===== config.mk =====
export PLATFORM = ihp-sg13g2
export DESIGN_NAME = traffic_phase_controller
export DESIGN_NICKNAME = d
export VERILOG_FILES = /design/src/rtl/traffic_phase_controller.sv
export SDC_FILE = /design/constraint.sdc
export NUM_CORES = 1
export LEC_CHECK = 0
export BUFFER_PORTS_ARGS = -buffer_cell sg13g2_buf_2
export CORE_MARGIN = 17
export CORE_UTILIZATION = 42
export DETAILED_ROUTE_END_ITERATION = 8
export HOLD_SLACK_MARGIN = 0.05
export PLACE_DENSITY = 0.64
export SLEW_MARGIN = 20
export SYNTH_ARGS = -nofsm -noshare
export SYNTH_HDL_FRONTEND = slang
export SYNTH_SLANG_ARGS = --single-unit

===== constraint.sdc =====
create_clock -name clk -period 1.75 [get_ports clk]
set_clock_uncertainty 0.15 [all_clocks]
set_input_delay 0.35 -clock clk [delete_from_list [all_inputs] [get_ports clk]]
set_output_delay 0.35 -clock clk [all_outputs]
set_load 0.1 [all_outputs]

===== src/rtl/traffic_phase_controller.sv =====
`default_nettype none
// ============================================================================
// Module   : traffic_phase_controller
// Purpose  : N-channel traffic-light phase controller. Round-robin green
//            sequencing that skips approaches with no latched demand, rests
//            in green when nobody else is waiting, and drops into a flashing
//            yellow mode while 'flash' is held. All phase durations are
//            counted in ticks of a free-running prescaler.
// Optional : define TLC_PED_EN to add pedestrian buttons and walk lamps.
// Ports    : clk      - system clock, rising edge
//            reset    - synchronous, active-low reset
//            req      - per-channel vehicle demand (level)
//            flash    - flashing-yellow fault mode request (level)
//            ped_btn  - per-channel pedestrian button (TLC_PED_EN only)
//            walk     - per-channel walk lamp (TLC_PED_EN only)
//            lights   - channel i at [3i+2:3i] = {Red, Yellow, Green}
//            cur_ch   - channel currently owning green/yellow
// Revision : 1.0 - initial release
// ============================================================================
module traffic_phase_controller #(
    parameter int N_CH        = 2,
    parameter int CH_W        = (N_CH > 1) ? $clog2(N_CH) : 1,
    parameter int TICK_CYCLES = 50_000_000,
    parameter int GREEN_T     = 10,
    parameter int YELLOW_T    = 3,
    parameter int ALLRED_T    = 1,
    parameter int WALK_T      = 5
) (
    input  logic                clk,
    input  logic                reset,
    input  logic [N_CH-1:0]     req,
    input  logic                flash,
`ifdef TLC_PED_EN
    input  logic [N_CH-1:0]     ped_btn,
    output logic [N_CH-1:0]     walk,
`endif
    output logic [3*N_CH-1:0]   lights,
    output logic [CH_W-1:0]     cur_ch
);

    // Prescaler width; a one-cycle tick still needs a 1-bit counter.
    localparam int c_PW   = (TICK_CYCLES > 1) ? $clog2(TICK_CYCLES) : 1;
    // Timer only has to reach the longest duration minus one (green saturates).
    localparam int c_MAX1 = (GREEN_T > YELLOW_T) ? GREEN_T : YELLOW_T;
    localparam int c_MAX2 = (ALLRED_T > WALK_T) ? ALLRED_T : WALK_T;
    localparam int c_MAXD = (c_MAX1 > c_MAX2) ? c_MAX1 : c_MAX2;
    localparam int c_TW   = $clog2(c_MAXD + 1);

    localparam logic [1:0] c_ST_ALLRED = 2'd0;
    localparam logic [1:0] c_ST_GREEN  = 2'd1;
    localparam logic [1:0] c_ST_YELLOW = 2'd2;
    localparam logic [1:0] c_ST_FLASH  = 2'd3;

    localparam logic [2:0] c_RED = 3'b100;
    localparam logic [2:0] c_YEL = 3'b010;
    localparam logic [2:0] c_GRN = 3'b001;
    localparam logic [2:0] c_OFF = 3'b000;

    logic [1:0]        r_state, w_state_nx;
    logic [CH_W-1:0]   r_cur, w_cur_nx;
    logic [c_PW-1:0]   r_presc, w_presc_nx;
    logic [c_TW-1:0]   r_timer, w_timer_nx;
    logic              r_flash_on, w_flash_on_nx;
    logic [N_CH-1:0]   r_dem, w_dem_nx, w_dem_set;

    logic              w_tick;
    logic [N_CH-1:0]   w_cur_mask, w_sel_mask, w_green_mask;
    logic [CH_W-1:0]   w_sel, w_cur_inc;
    int                w_best;
    logic              w_other_dem;
    logic              w_enter_green;
    logic [3*N_CH-1:0] w_lights;

`ifdef TLC_PED_EN
    logic [N_CH-1:0]   r_pw, w_pw_nx, w_pw_set;
    logic              r_walk_act, w_walk_act_nx;
`endif

    assign w_tick    = (r_presc == c_PW'(TICK_CYCLES - 1));
    assign w_cur_inc = (r_cur == CH_W'(N_CH - 1)) ? '0 : r_cur + 1'b1;

    // ------------------------------------------------------------------
    // Next-channel selection: nearest channel with demand going round
    // from cur+1; the current channel itself is considered last.
    // ------------------------------------------------------------------
    always_comb begin
        w_sel  = w_cur_inc;
        w_best = N_CH;
        for (int i = 0; i < N_CH; i++) begin
            if (r_dem[i] && (((i - int'(r_cur) + N_CH - 1) % N_CH) < w_best)) begin
                w_best = (i - int'(r_cur) + N_CH - 1) % N_CH;
                w_sel  = CH_W'(i);
            end
        end
    end

    always_comb begin
        w_cur_mask = '0;
        w_sel_mask = '0;
        for (int i = 0; i < N_CH; i++) begin
            w_cur_mask[i] = (r_cur == CH_W'(i));
            w_sel_mask[i] = (w_sel == CH_W'(i));
        end
    end

    assign w_green_mask = (r_state == c_ST_GREEN) ? w_cur_mask : '0;
    assign w_other_dem  = |(r_dem & ~w_cur_mask);

    // ------------------------------------------------------------------
    // Next-state logic
    // ------------------------------------------------------------------
    always_comb begin
        w_state_nx    = r_state;
        w_cur_nx      = r_cur;
        w_presc_nx    = w_tick ? '0 : r_presc + 1'b1;
        w_timer_nx    = r_timer;
        w_flash_on_nx = r_flash_on;

        if (flash) begin
            if (r_state != c_ST_FLASH) begin
                w_state_nx    = c_ST_FLASH;
                w_presc_nx    = '0;
                w_timer_nx    = '0;
                w_flash_on_nx = 1'b1;
            end else if (w_tick) begin
                w_flash_on_nx = ~r_flash_on;
            end
        end else if (r_state == c_ST_FLASH) begin
            w_state_nx = c_ST_ALLRED;
            w_presc_nx = '0;
            w_timer_nx = '0;
        end else begin
            case (r_state)
                c_ST_ALLRED: begin
                    if (w_tick) begin
                        if (r_timer == c_TW'(ALLRED_T - 1)) begin
                            w_state_nx = c_ST_GREEN;
                            w_cur_nx   = w_sel;
                            w_timer_nx = '0;
                        end else begin
                            w_timer_nx = r_timer + 1'b1;
                        end
                    end
                end
                c_ST_GREEN: begin
                    // Timer saturates at GREEN_T-1 while resting in green.
                    if (w_tick) begin
                        if (r_timer >= c_TW'(GREEN_T - 1)) begin
                            if (w_other_dem) begin
                                w_state_nx = c_ST_YELLOW;
                                w_timer_nx = '0;
                            end
                        end else begin
                            w_timer_nx = r_timer + 1'b1;
                        end
                    end
                end
                c_ST_YELLOW: begin
                    if (w_tick) begin
                        if (r_timer == c_TW'(YELLOW_T - 1)) begin
                            w_state_nx = c_ST_ALLRED;
                            w_timer_nx = '0;
                        end else begin
                            w_timer_nx = r_timer + 1'b1;
                        end
                    end
                end
                default: begin
                    w_state_nx = c_ST_ALLRED;
                    w_timer_nx = '0;
                end
            endcase
        end
    end

    assign w_enter_green = (w_state_nx == c_ST_GREEN) && (r_state != c_ST_GREEN);

    // Demand latches: set while the channel is not green, cleared on entry.
`ifdef TLC_PED_EN
    assign w_dem_set = r_dem | ((req | ped_btn) & ~w_green_mask);
    assign w_pw_set  = r_pw | (ped_btn & ~w_green_mask);
    assign w_pw_nx   = w_enter_green ? (w_pw_set & ~w_sel_mask) : w_pw_set;

    always_comb begin
        w_walk_act_nx = r_walk_act;
        if (w_enter_green) begin
            w_walk_act_nx = |(w_pw_set & w_sel_mask);
        end else if ((r_state != c_ST_GREEN) || (w_state_nx != c_ST_GREEN)) begin
            w_walk_act_nx = 1'b0;
        end else if (w_tick && (r_timer == c_TW'(WALK_T - 1))) begin
            w_walk_act_nx = 1'b0;
        end
    end
`else
    assign w_dem_set = r_dem | (req & ~w_green_mask);
`endif
    assign w_dem_nx = w_enter_green ? (w_dem_set & ~w_sel_mask) : w_dem_set;

    // ------------------------------------------------------------------
    // Lamp decode from the registered state; registered again below.
    // ------------------------------------------------------------------
    for (genvar gi = 0; gi < N_CH; gi++) begin : g_lamp
        assign w_lights[3*gi +: 3] =
            (r_state == c_ST_FLASH)                  ? (r_flash_on ? c_YEL : c_OFF) :
            ((r_state == c_ST_GREEN)  && w_cur_mask[gi]) ? c_GRN :
            ((r_state == c_ST_YELLOW) && w_cur_mask[gi]) ? c_YEL : c_RED;
    end

    // ------------------------------------------------------------------
    // State and output registers
    // ------------------------------------------------------------------
    always_ff @(posedge clk) begin
        if (!reset) begin
            r_state    <= c_ST_ALLRED;
            r_cur      <= CH_W'(N_CH - 1);
            r_presc    <= '0;
            r_timer    <= '0;
            r_flash_on <= 1'b0;
            r_dem      <= '0;
            lights     <= {N_CH{c_RED}};
            cur_ch     <= CH_W'(N_CH - 1);
`ifdef TLC_PED_EN
            r_pw       <= '0;
            r_walk_act <= 1'b0;
            walk       <= '0;
`endif
        end else begin
            r_state    <= w_state_nx;
            r_cur      <= w_cur_nx;
            r_presc    <= w_presc_nx;
            r_timer    <= w_timer_nx;
            r_flash_on <= w_flash_on_nx;
            r_dem      <= w_dem_nx;
            lights     <= w_lights;
            cur_ch     <= r_cur;
`ifdef TLC_PED_EN
            r_pw       <= w_pw_nx;
            r_walk_act <= w_walk_act_nx;
            walk       <= r_walk_act ? w_cur_mask : '0;
`endif
        end
    end

endmodule
`default_nettype wire


* Word level (Yosys, flattened, before mapping)
Cells that the tools add are included.
** Word-level totals
- Flip-flop bits (word level) :: 43
- Output and inout port bits :: 7
** Cells by class
- $add $sub $neg :: 9
- Magnitude comparators :: 3
- Eq/ne operators :: 13
- Multiplexer cells :: 41
- Bitwise logic cells :: 14
- Reductions and logical operators :: 14
** Operator list (count)
- $mux 26 :: 4
- $mux 4 :: 10
- $lt 2x32->1 :: 1
- $mux 32 :: 1
- $add 26x1->26 const B :: 1
- $eq 26x26->1 const B :: 1
- $mux 2 :: 13
- $mux 3 :: 6
- $ne 4x4->1 const B :: 3
- $pmux 4 s3 :: 1
- $reduce_and 5->1 :: 2
- $sub 4x2->5 const B :: 2
- $add 2x3->4 const B :: 2
- $logic_and 1x1->1 :: 7
- $and 2x2->2 :: 3
- $not 2->2 :: 3
- $pmux 2 s3 :: 1
- $mux 1 :: 5
- $ne 5x5->1 const B :: 1
- $not 1->1 :: 5
- $add 4x1->4 const B :: 1
- $eq 2x1->1 const B :: 2
- $eq 2x2->1 const B :: 2
- $eq 4x2->1 const B :: 1
- 13 further kinds :: 16

* Depth between registers and ports, before layout
Gate-level depths: netlist of the first run.
- Word-level depth :: 14
- Depth in mapped cells :: 9
- Depth with buffers taken out :: 6

* Worst setup path after synthesis of the first run
No wires, ideal clock.
- Path kind :: register -> register
- Start point :: register r_presc[1]
- End point :: register r_presc[25]
- Setup time :: 0.120 ns
- Arrival time :: 1.150 ns
- Slack :: 0.330 ns
- Stages on the path, launching flop included :: 8
- Buffers on the path :: 1
- Clock period less this slack :: 1.420 ns
- Cell sequence :: dfrbpq_1 -> and4_1 -> buf_4 -> nand4_1 -> nor2_2 -> nand4_1 -> xor2_1 -> nor2_2
** On the way
- Word-level cells in the longest chain between the ends :: 4
** Ends and longest elaborated chain
- from (decl) :: RTL line 61 : logic [c_PW-1:0] r_presc, w_presc_nx;
- from (signal assigned) :: RTL line 230 : r_presc <= w_presc_nx;
- $add 26x1->26 / $eq 26x26->1 (equally long branches) :: RTL line 115, 79
- $mux 26 * :: RTL line 115 : w_presc_nx = w_tick ? '0 : r_presc + 1'b1;
- $mux 26 (on tied branches) :: RTL line 128, 120
- $mux 26 * :: RTL line 119 : if (flash) begin
Every way passes the cells marked *; elsewhere a longest branch is shown, timed or not.
A chain may end at the register's enable or synchronous reset.

* Worst setup path after layout of the first run
- Start point :: register r_presc[0]
- End point :: register r_timer[3]
** On the way
- Word-level cells in the longest chain between the ends :: 3
** Ends and longest elaborated chain
- $eq 26x26->1 * :: RTL line 79 : assign w_tick = (r_presc == c_PW'(TICK_CYCLES - 1));
- $ne 4x4->1 (no source line)
- $reduce_and 5->1 (no source line) *
- to (signal assigned) :: RTL line 231 : r_timer <= w_timer_nx;
- to (decl) :: RTL line 62 : logic [c_TW-1:0] r_timer, w_timer_nx;
Marked as above.

==> results.md, run 1 <==
- Global routing consumed, over all layers together, 4.98% of the routing resources.
- The count of cells resized by post-cts repair is 0.
- The number of antenna violations at the first check in global routing is 0.
- At the placement stage, the worst setup path has a slack of 0.221 ns.
- The number of top-level design ports is 12.
- For the pin with the worst max-slew slack, the measured transition is 0.253 ns.
- After clock tree synthesis, the setup repair step added 0 buffers.
- The number of global-route vias before repair is 1732.
- The worst path uses 88.9% of the clock period.
- The iteration count of the initial detailed-routing pass is 4.
- The commonest register cell after synthesis is dfrbpq_1.
- The cell area after layout is 4640 µm².
- IR analysis of the VDD net gives a maximum drop of 5810 µV.
- The worst register-to-register path begins at r_presc[0].
- The largest fanout on the critical path is 8.
- The slack of the worst reg-to-reg path is 0.19 ns.
- The final count of negative-setup-slack endpoints is 0.
- In this run the remaining antenna-violating nets after routing total 0.
- The worst register-to-register path ends at r_timer[3].
- The final standard cell utilization of the core is 49.9%.
- Detailed routing inserted a total of 1697 vias.
- For this design the ratio of total power to cell area is 400 nW/µm².
- The standard cell area after detailed placement is 4480 µm².
- The path with the worst hold slack has its endpoint at r_dem[0].
- Counting along the longest clock path gives a buffer depth of 2.
- From left edge to right edge, the die measures 133 µm.
- After synthesis the netlist holds a flip-flop and latch count of 43.
- The number of max-cap violations is 0.
- The flow ran to the end, and the final reports show no timing, DRC or antenna violations.
- The first-pass GRT wire length is 9860 µm.
- The data arrival at the endpoint of the critical path is 1.51 ns.
- 0 antenna diodes ended up in the layout.
- The worst path meets setup with 0.194 ns of slack.
- Summing the areas of all and, or, nand and nor instances in the mapped netlist gives 29.2% of the synthesized area.
- The final count of hold timing violations is 0.
- For this run, the register share of the synthesized area comes to 51.3%.
- The critical path is of the flip-flop to flip-flop type.
- Dividing the detail-routed via count by the number of cells gives 5.46.
- The number of placed instances, taps included, is 297.
- After floorplanning, the core was sized to cover 9300 µm².
- TritonCTS built the clock tree.
- The mean routed wirelength per cell is 18.6 µm.
- Once the floorplan was initialized, standard cells occupied 44.1% of the core.
- The total negative setup slack is 0 ns.
- The number of buffers inserted by port buffering is 11.
- The hold buffer count at CTS is 0.
- The non-filler instance count after layout is 311.
- The dominant combinational cell family by area after synthesis is simple AND/OR/NAND/NOR gates.
- The clock insertion delay at the later pin of the skew report is 0.23 ns.
- In this run the static leakage power is 306 nW.
- The number of max-fanout violations in the final report was 0.
- After synthesis, the netlist uses 32 different library cells.
- The number of instances in the synthesized netlist is 246.
- Wires add up to 5770 µm.
- The number of synthesis warnings is 1.
- The overall die area is 17600 µm².
- The cell depth of the worst flop-to-flop path is 6.
- The smallest clock period supported by the final layout is computed as 1.56 ns.
- The post-route DRC violation count is 0.
- The post-detailed-placement half-perimeter wirelength is 4320 µm.
- Measured against its own limit, the worst slew margin works out to 89.9%.
- Multiplexer cells account for 0.885% of the synthesized area.
- The die boundary height is 133 µm.
- At the end of the flow, the number of nets in the layout was 313.
- Cells with a size suffix above 1 make up 8.04% of the layout.
- Entering global routing, the biggest net connects 9 pins.
- The achievable clock frequency is 0.643 GHz.
- The clock tree synthesis step divided the H-tree into 3 levels.
- The number of fill cells is 549.
- The number of tap cells added at floorplan is 0.
- The total overflow left after global routing is 0.
- The average footprint of a synthesized cell is 16.7 µm².
- The number of buffers inserted during clock tree synthesis is 9.
- The worst hold path was traced through 3 stages.
- In this run the cell area of the synthesized design comes to 4100 µm².
- Of the total synthesized cell area, the portion taken by XOR and XNOR cells is 8.85%.
- The clock-pin transition on the worst setup and hold timing paths is 0.05 ns.
- The overall power consumption is 1.86 mW.
- The number of rows in the core area is 25.
- The worst hold path begins at req[0].
- Setup repair after global routing left no endpoint under its margin.
- The first routing iteration left 113 violations.
- The kind of launch point of the worst setup path is a flip-flop.
- From synthesis to final layout, the design area changed by 13.1%.
- The worst hold-check slack is 0.153 ns.
- The synthesized netlist devotes 6.06% of its cell area to compound gates.
- The kind of end point of the critical path is a flip-flop.
- The count of final max-slew check failures came to 0.
- Routability-driven placement finished with a final weighted congestion of 0.437.
- The number of clock sinks is 43.
- The worst min-delay path class is input port to flip-flop.
- The root buffer cell chosen for the clock tree is buf_4.
- The worst path required time is 1.71 ns.
-- synthesized netlist by cell type, types with 3 or more instances --
cell      instances  share of area [%]
xor2_1           16                5.7
or2_1             3               0.66
xnor2_1           9                3.2
nor2b_1           5                1.1
buf_2             6                1.3
o21ai_1          10                2.2
and2_1            8                1.8
nor2_1           38                6.7
nand3_1          14                3.1
and3_1            3               0.93
nand2_1          13                2.3
nor3_1            8                1.8
buf_1             4               0.71
inv_1             8                1.1
and4_1            8                2.8
nand2b_1         10                2.2
nand4_1          10                2.7
a21oi_1          10                2.2
nor4_1            5                1.3
dfrbpq_1         43                 51
-- registers in the layout, summed over array words and instances, names as in the netlist --
signal / cells
r_timer: 4
r_dem: 2
r_flash_on: 1
lights: 6
cur_ch: 1
r_presc: 26
r_state: 2
r_cur: 1
-- report_power, final --
group          internal, mW  switching [mW]
Clock                 0.198           0.228
Combinational        0.0258          0.0661
Sequential             1.33         0.00706
Total                  1.55           0.301
-- cell usage in the layout (no fill, tap or decap), drive strengths merged, types with 2 or more instances in the layout --
| cell | synthesis | layout |
|---|---|---|
| dfrbpq | 43 | 43 |
| tiehi | 1 | 43 |
| nor2 | 40 | 40 |
| buf | 11 | 29 |
| xor2 | 16 | 16 |
| nand3 | 14 | 14 |
| inv | 8 | 13 |
| nand2 | 13 | 13 |
| a21oi | 11 | 11 |
| nand2b | 10 | 10 |
| nand4 | 10 | 10 |
| o21ai | 10 | 10 |
| xnor2 | 9 | 9 |
| and4 | 8 | 8 |
| and2 | 8 | 8 |
| nor3 | 8 | 8 |
| nor4 | 5 | 5 |
| nor2b | 5 | 5 |
| and3 | 3 | 3 |
| or2 | 3 | 3 |
| mux2 | 2 | 2 |
| a221oi | 2 | 2 |
| or3 | 2 | 2 |
-- logic make-up after synthesis --
family                 after synthesis
AO/OA/AOI/OAI                       25
buffers and inverters               19
other                                1
flip-flops                          43
multiplexers                         2
XOR/XNOR                            25
AND/OR/NAND/NOR                    131
-- layout make-up --
cell class	instances	area, µm²	share of cell area (%)
Sequential cell	43	2110	45.4
Tie cell	43	312	6.73
Clock inverter	5	27.2	0.587
Timing Repair Buffer	20	172	3.72
Inverter	8	43.5	0.939
Multi-Input combinational cell	183	1850	39.8
Clock buffer	9	131	2.82
-- worst max-delay path, stage by stage (launching register included) --
cell and delay (ns):
dfrbpq_1 0.23, and4_1 0.24, and2_1 0.18, and4_1 0.30, a21oi_2 0.12, or3_1 0.14, a21oi_1 0.07
-- routing by layer --
metal   up-vias  wire [µm]  GRT usage [%]
Metal2      716       3000           12.5
Metal1      961          -              -
Metal5        -          0              0
Metal3       20       2640           7.95
Metal4        0        139              0
-- worst max path at each step --
stage / cells after the start / slack [ns] / to / start
4_1_cts: 6 / 0.20 / r_timer[3] / r_presc[0]
3_3_place_gp: 6 / 0.25 / r_state[0] / r_presc[2]
2_1_floorplan: 7 / 0.33 / r_presc[25] / r_presc[1]
3_5_place_dp: 6 / 0.22 / r_timer[3] / r_presc[0]
5_1_grt: 6 / 0.07 / r_timer[3] / r_presc[13]
6_report: 6 / 0.19 / r_timer[3] / r_presc[0]
No activity file was read; power rests on OpenSTA's default activity.
==> inputs of run 2 (changes only) <==
==> constraint.sdc (replaced) <==
create_clock -name clk -period 1.54 [get_ports clk]
set_clock_uncertainty 0.15 [all_clocks]
set_input_delay 0.308 -clock clk [delete_from_list [all_inputs] [get_ports clk]]
set_output_delay 0.308 -clock clk [all_outputs]
set_load 0.1 [all_outputs]
==> results.md, run 2 (same netlist as run 1, synthesis figures left out) <==
- The floorplan has 25 rows.
- The number of max-fanout violations in the final report is 0.
- In this run the number of H-tree levels came out at 3.
- The post-route DRC violation count is 0.
- The clock net in this run drives a total of 43 sinks.
- The power per cell area is 443 nW/µm².
- The number of buffers inserted by port buffering is 11.
- The time the final worst path needs with I/O delays and setup is 1.45 ns.
- The count of final max-slew check failures was 0.
- The later pin in the worst-skew pair is clocked with a latency of 0.23 ns.
- The post-route netlist has 9.32% of its cells at a drive strength greater than 1.
- The number of antenna violations at the first check in global routing was 0.
- The die span in x is 133 µm.
- The flip-flop count of the largest register, all copies and words added is 26.
- For the worst setup path, the data arrival time is 1.40 ns.
- Setup repair after global routing could not meet its margin everywhere.
- For this block, the initial DRC count from the detailed router was 110.
- The synthesis-to-layout area growth is 15.6%.
- The register cell area after layout is 2110 µm².
- The worst hold-check slack is 0.126 ns.
- The die boundary height is 133 µm.
- Global routing used 4.98% of the available tracks across all layers.
- The worst slew margin relative to its limit is 91.3%.
- The number of global-route vias before repair is 1807.
- The number of inserted diodes is 0.
- The final count of hold timing violations came to 0.
- In this run the standard cell core region covers 9300 µm².
- The number of nets with antenna violations after routing is 0.
- The clock-pin transition on the worst setup and hold timing paths is 0.04 ns.
- The largest registers in the layout are r_presc (26), lights (6), r_timer (4).
- TritonCTS built the clock tree.
- Counting along the longest clock path gives a buffer depth of 2.
- The setup slack after layout is 0.0939 ns.
- The flow ran to the end, and the final reports show no timing, DRC or antenna violations.
- For this run the aggregate overflow at the end of global routing stands at 0.
- The achievable clock frequency is 0.692 GHz.
- STA classifies the critical path endpoint as a flip-flop.
- The final count of negative-setup-slack endpoints is 0.
- The number of max-cap violations is 0.
- The worst path required time is 1.50 ns.
- The total routed wirelength is 6000 µm.
- The total negative setup slack is 0 ns.
- The number of top-level design ports is 12.
- Along the worst path, the maximum fanout reaches 6.
- In this run the register-to-register setup slack is 0.09 ns.
- The largest vdd supply drop is 3980 µV.
- The standard cell area after detailed placement is 4570 µm².
- After filler insertion, the fill cell instance count of the layout stands at 553.
- The cell sitting at the root of the clock tree is a buf_4.
- The HPWL after detailed placement is 4590 µm.
- The detailed-route vias per instance is 5.39.
- The floorplan step defined a die boundary enclosing 17600 µm².
- The multi-input combinational cells in the finished layout cover a total of 1860 µm².
- Timing analysis after detailed placement gives a worst setup slack of 0.0480 ns.
- The worst min-delay path class is input port to flip-flop.
- The first-pass GRT wire length is 9900 µm.
- The largest net degree at the start of global routing is 9.
- The static power due to leakage is 297 nW.
- The final net count is 324.
- The cell area after layout is 4740 µm².
- Dividing the detail-routed wire length by the instance count gives 18.6 µm.
- Counting flops per register, the top entry is r_presc.
- Before antenna repair, the detailed router went through 4 iterations.
- The portion of the clock cycle consumed by the worst path in the final layout is 93.9%.
- In the layout the commonest cells are 43 x dfrbpq_1, 43 x tiehi, 38 x nor2_1.
- The actual slew at the worst max-slew pin is 0.218 ns.
- The routed layout has 1736 vias.
- The congestion estimate from routability-driven global placement came to 0.438.
- The kind of launch point of the worst setup path is a flip-flop.
- The initial standard-cell utilization of the core is 44.1%.
- The kind of critical path is flip-flop to flip-flop.
- The number of buffers inserted during clock tree synthesis is 9.
- The number of tap cells added at floorplan is 0.
- The hold buffer count at CTS is 0.
-- run 2: cell count changes in the layout (fill, tap and decap cells not counted), sizes merged --
cell | previous run | this run
buf | 29 | 40
-- run 2: path summary, 6_finish.rpt --
kind	cells past startpoint	end	startpoint
worst min-delay path	3	r_dem[1]	req[1]
worst max-delay path	7	r_state[1]	r_presc[1]
worst min register to register	2	r_flash_on	r_flash_on
worst max register to register	7	r_state[1]	r_presc[1]
-- run 2: timing repair --
item | 4_1_cts | 5_1_grt
setup endpoints to repair | 0 | 8
gates resized for setup | 0 | 5
setup buffers | 0 | 0
-- run 2: power by group --
group          switching [mW]  internal [mW]  total (mW)
registers             0.00719           1.51        1.52
clock network           0.246          0.224       0.470
logic                  0.0779         0.0336       0.112
-- run 2: routing by layer --
layer / vias to the layer above / global-route usage [%] / wire length [µm]
Metal1: 984 / - / -
Metal2: 734 / 11.5 / 3100
Metal3: 18 / 8.59 / 2810
Metal4: 0 / 0.213 / 81
Metal5: - / 0 / 0
-- run 2: stage by stage --
stage               std cells  total power [mW]  utilization (%)
finish                    322              2.10             51.0
floorplan                 288              1.62                -
detailed placement        308              1.65             49.2
CTS                       322              2.12             50.8
global placement          308              1.65             49.2
global route              322              2.18             51.0
-- run 2: worst max-delay path, stage by stage (launching register included) --
cell and delay (ns):
dfrbpq_1 0.22, and4_2 0.25, and2_1 0.13, and4_2 0.21, buf_1 0.12, and4_1 0.15
nor3_1 0.05, nor2_1 0.05
-- run 2: layout make-up --
type / count / area share, %
inverter: 8 / 0.918
timing repair buffer: 31 / 5.51
multi-input combinational: 183 / 39.3
clock buffer: 9 / 2.75
sequential: 43 / 44.4
clock inverter: 5 / 0.574
tie: 43 / 6.58
==> inputs of run 3 (changes only) <==
--- a/config.mk
+++ b/config.mk
@@ -7,10 +7,10 @@
 export LEC_CHECK = 0
 export BUFFER_PORTS_ARGS = -buffer_cell sg13g2_buf_2
 export CORE_MARGIN = 17
-export CORE_UTILIZATION = 42
+export CORE_UTILIZATION = 55
 export DETAILED_ROUTE_END_ITERATION = 8
 export HOLD_SLACK_MARGIN = 0.05
-export PLACE_DENSITY = 0.64
+export PLACE_DENSITY = 0.79
 export SLEW_MARGIN = 20
 export SYNTH_ARGS = -nofsm -noshare
 export SYNTH_HDL_FRONTEND = slang
==> results.md, run 3 (same netlist as run 1, synthesis figures left out) <==
- For the finished layout, the period the worst path requires is 1.44 ns.
- After detailed routing, the total wire length is 6110 µm.
- The slack of the worst reg-to-reg path is 0.10 ns.
- The largest fanout on the critical path is 8.
- The mean routed wirelength per cell is 19.0 µm.
- Compared with the post-synthesis result, the final layout area differs by 14.8%.
- The iteration count of the initial detailed-routing pass is 5.
- Setup repair after global routing could not meet its margin everywhere.
- The die covers 14500 µm².
- The achievable clock frequency is 0.696 GHz.
- The final standard cell utilization of the core is 65.9%.
- The number of max-cap violations is 0.
- The number of max-fanout violations in the final report is 0.
- Across every metal layer, demand over resource in global routing totals 6.43%.
- The buffer cell driving the clock tree root is buf_4.
- The H-tree level count is 3.
- The post-route netlist has 8.41% of its cells at a drive strength greater than 1.
- The endpoint of the worst hold path is r_dem[0].
- The stage delay of the slowest cell on the critical path is 0.26 ns.
- The worst slew margin relative to its limit is 90.5%.
- The library cells used most frequently in the layout, excluding fill and tap cells, are 43 x dfrbpq_1, 43 x tiehi, 38 x nor2_1.
- The setup slack after layout is 0.103 ns.
- STA puts the critical path data arrival time at 1.39 ns.
- The largest vdd supply drop is 3320 µV.
- The flip-flop count of the largest register, all copies and words added is 26.
- Once layout is done, the placed cells without fillers occupy 4710 µm².
- The detailed-route vias per instance is 5.50.
- The number of buffers inserted by port buffering is 11.
- The floorplan core area is 7150 µm².
- The filler cells instantiated in the layout total 365.
- The post-route DRC violation count is 0.
- Counting every sink on the clock net gives 43.
- The number of global-route vias before repair is 1755.
- In the finished design, the share of the clock period the worst path needs comes to 93.3%.
- The number of inserted diodes is 0.
- Summing all placed instances gives a cell area of 4530 µm².
- In the final design database the tool counted 323 nets.
- Once layout is complete, the cells apart from fillers number 321.
- The final count of hold timing violations was 0.
- The post-detailed-placement half-perimeter wirelength is 4650 µm.
- The worst hold path belongs to the class input port to flip-flop.
- Walking the worst path, the cells encountered are and4_1 > and2_1 > and4_2 > a21oi_2 > or3_1 > a21oi_1.
- On the critical path, the stage with the largest delay is an instance of and4_2.
- The static power due to leakage is 168 nW.
- Once detail routing completed, the nets flagged for antenna violations numbered 0.
- The kind of critical path is flip-flop to flip-flop.
- The total negative setup slack is 0 ns.
- The number of antenna violations at the first check in global routing came to 0.
- Broken down by cell family, the worst path's largest delay share belongs to simple AND/OR/NAND/NOR gates.
- The die boundary height is 120 µm.
- The hold buffer count at CTS is 0.
- After floorplanning, the core was divided into 22 placement rows.
- The count of final max-slew check failures is 0.
- Entering global routing, the biggest net connects 9 pins.
- The count of routing violations after the opening detailed-route iteration is 76.
- The total overflow left after global routing is 0.
- The register with the most flip-flops is r_presc.
- The number of tap cells added at floorplan is 0.
- The worst hold-check slack is 0.118 ns.
- The deepest clock path buffer count is 2.
- The detailed router placed 1767 vias in this run.
- The first-pass GRT wire length is 10300 µm.
- At the end of routability-driven placement, the weighted congestion stood at 0.439.
- After detailed placement, the design holds a cell count of 305.
- The actual slew at the worst max-slew pin is 0.239 ns.
- STA puts the critical path data required time at 1.49 ns.
- Once the floorplan was initialized, standard cells occupied 57.4% of the core.
- The largest registers in the layout are r_presc (26), lights (6), r_timer (4).
- The worst hold path startpoint is req[0].
- The worst reg2reg path endpoint is r_timer[3].
- The power per cell area is 446 nW/µm².
- The die span in x is 120 µm.
- The clock-pin transition on the worst setup and hold timing paths is 0.05 ns.
- Pin placement for this block handled 12 I/O pins.
- At the later pin of the worst-skew pair, clock insertion delay measures 0.23 ns.
- TritonCTS built the clock tree.
- The number of buffers inserted during clock tree synthesis is 9.
- The run finished with clean final reports.
- STA classifies the critical path endpoint as a flip-flop.
- The final count of negative-setup-slack endpoints is 0.
- The worst hold path was traced through 3 stages.
- Total power for the finished layout comes to 2.10 mW.
- The kind of launch point of the worst setup path is a flip-flop.
- In this run the critical register-to-register path is launched from r_presc[2].
- The critical path buffer and inverter count is 0.
- The worst slack at placement is 0.0768 ns.
- The cell depth of the worst flop-to-flop path is 6.
[run 3: changes by cell type in the layout (fill, tap and decap cells not counted), sizes merged]
cell  before  now
buf       40   39
[run 3: cell type report]
type                            instances  area, µm²  area share, %
Timing Repair Buffer                   30        240           5.08
Inverter                                8       43.5          0.924
Multi-Input combinational cell        183       1850           39.3
Clock inverter                          5       27.2          0.578
Clock buffer                            9        131           2.77
Sequential cell                        43       2110           44.7
Tie cell                               43        312           6.63
[run 3: what timing repair did]
item,4_1_cts,5_1_grt
endpoints found under the setup margin,0,11
setup buffers,0,2
resized for setup,0,3
[run 3: report_power, final]
| group | switching (mW) | total, mW | internal, mW |
|---|---|---|---|
| clock | 0.244 | 0.468 | 0.224 |
| sequential | 0.00936 | 1.52 | 1.51 |
| combinational | 0.0769 | 0.107 | 0.0303 |
| total | 0.330 | 2.10 | 1.77 |
[run 3: layer usage]
metal	vias up	global-route usage [%]	wire, µm
Metal1	982	-	-
Metal2	743	16.9	3320
Metal3	40	9.68	2610
Metal4	2	0	174
Metal5	-	0	1
[run 3: worst min-delay path, delay by kind of cell]
kind	cells	cell delay [ns]
buf+inv	1	0.06
compound gates	2	0.09
[run 3: worst max path at each step]
stage	end	startpoint	cells past startpoint	slack (ns)
2_1_floorplan	r_presc[25]	r_presc[1]	7	0.12
3_3_place_gp	r_timer[3]	r_presc[0]	6	0.12
3_5_place_dp	r_timer[3]	r_presc[2]	6	0.08
4_1_cts	r_timer[3]	r_presc[2]	6	0.04
5_1_grt	r_timer[3]	r_presc[13]	6	-0.005
6_report	r_timer[3]	r_presc[2]	6	0.10
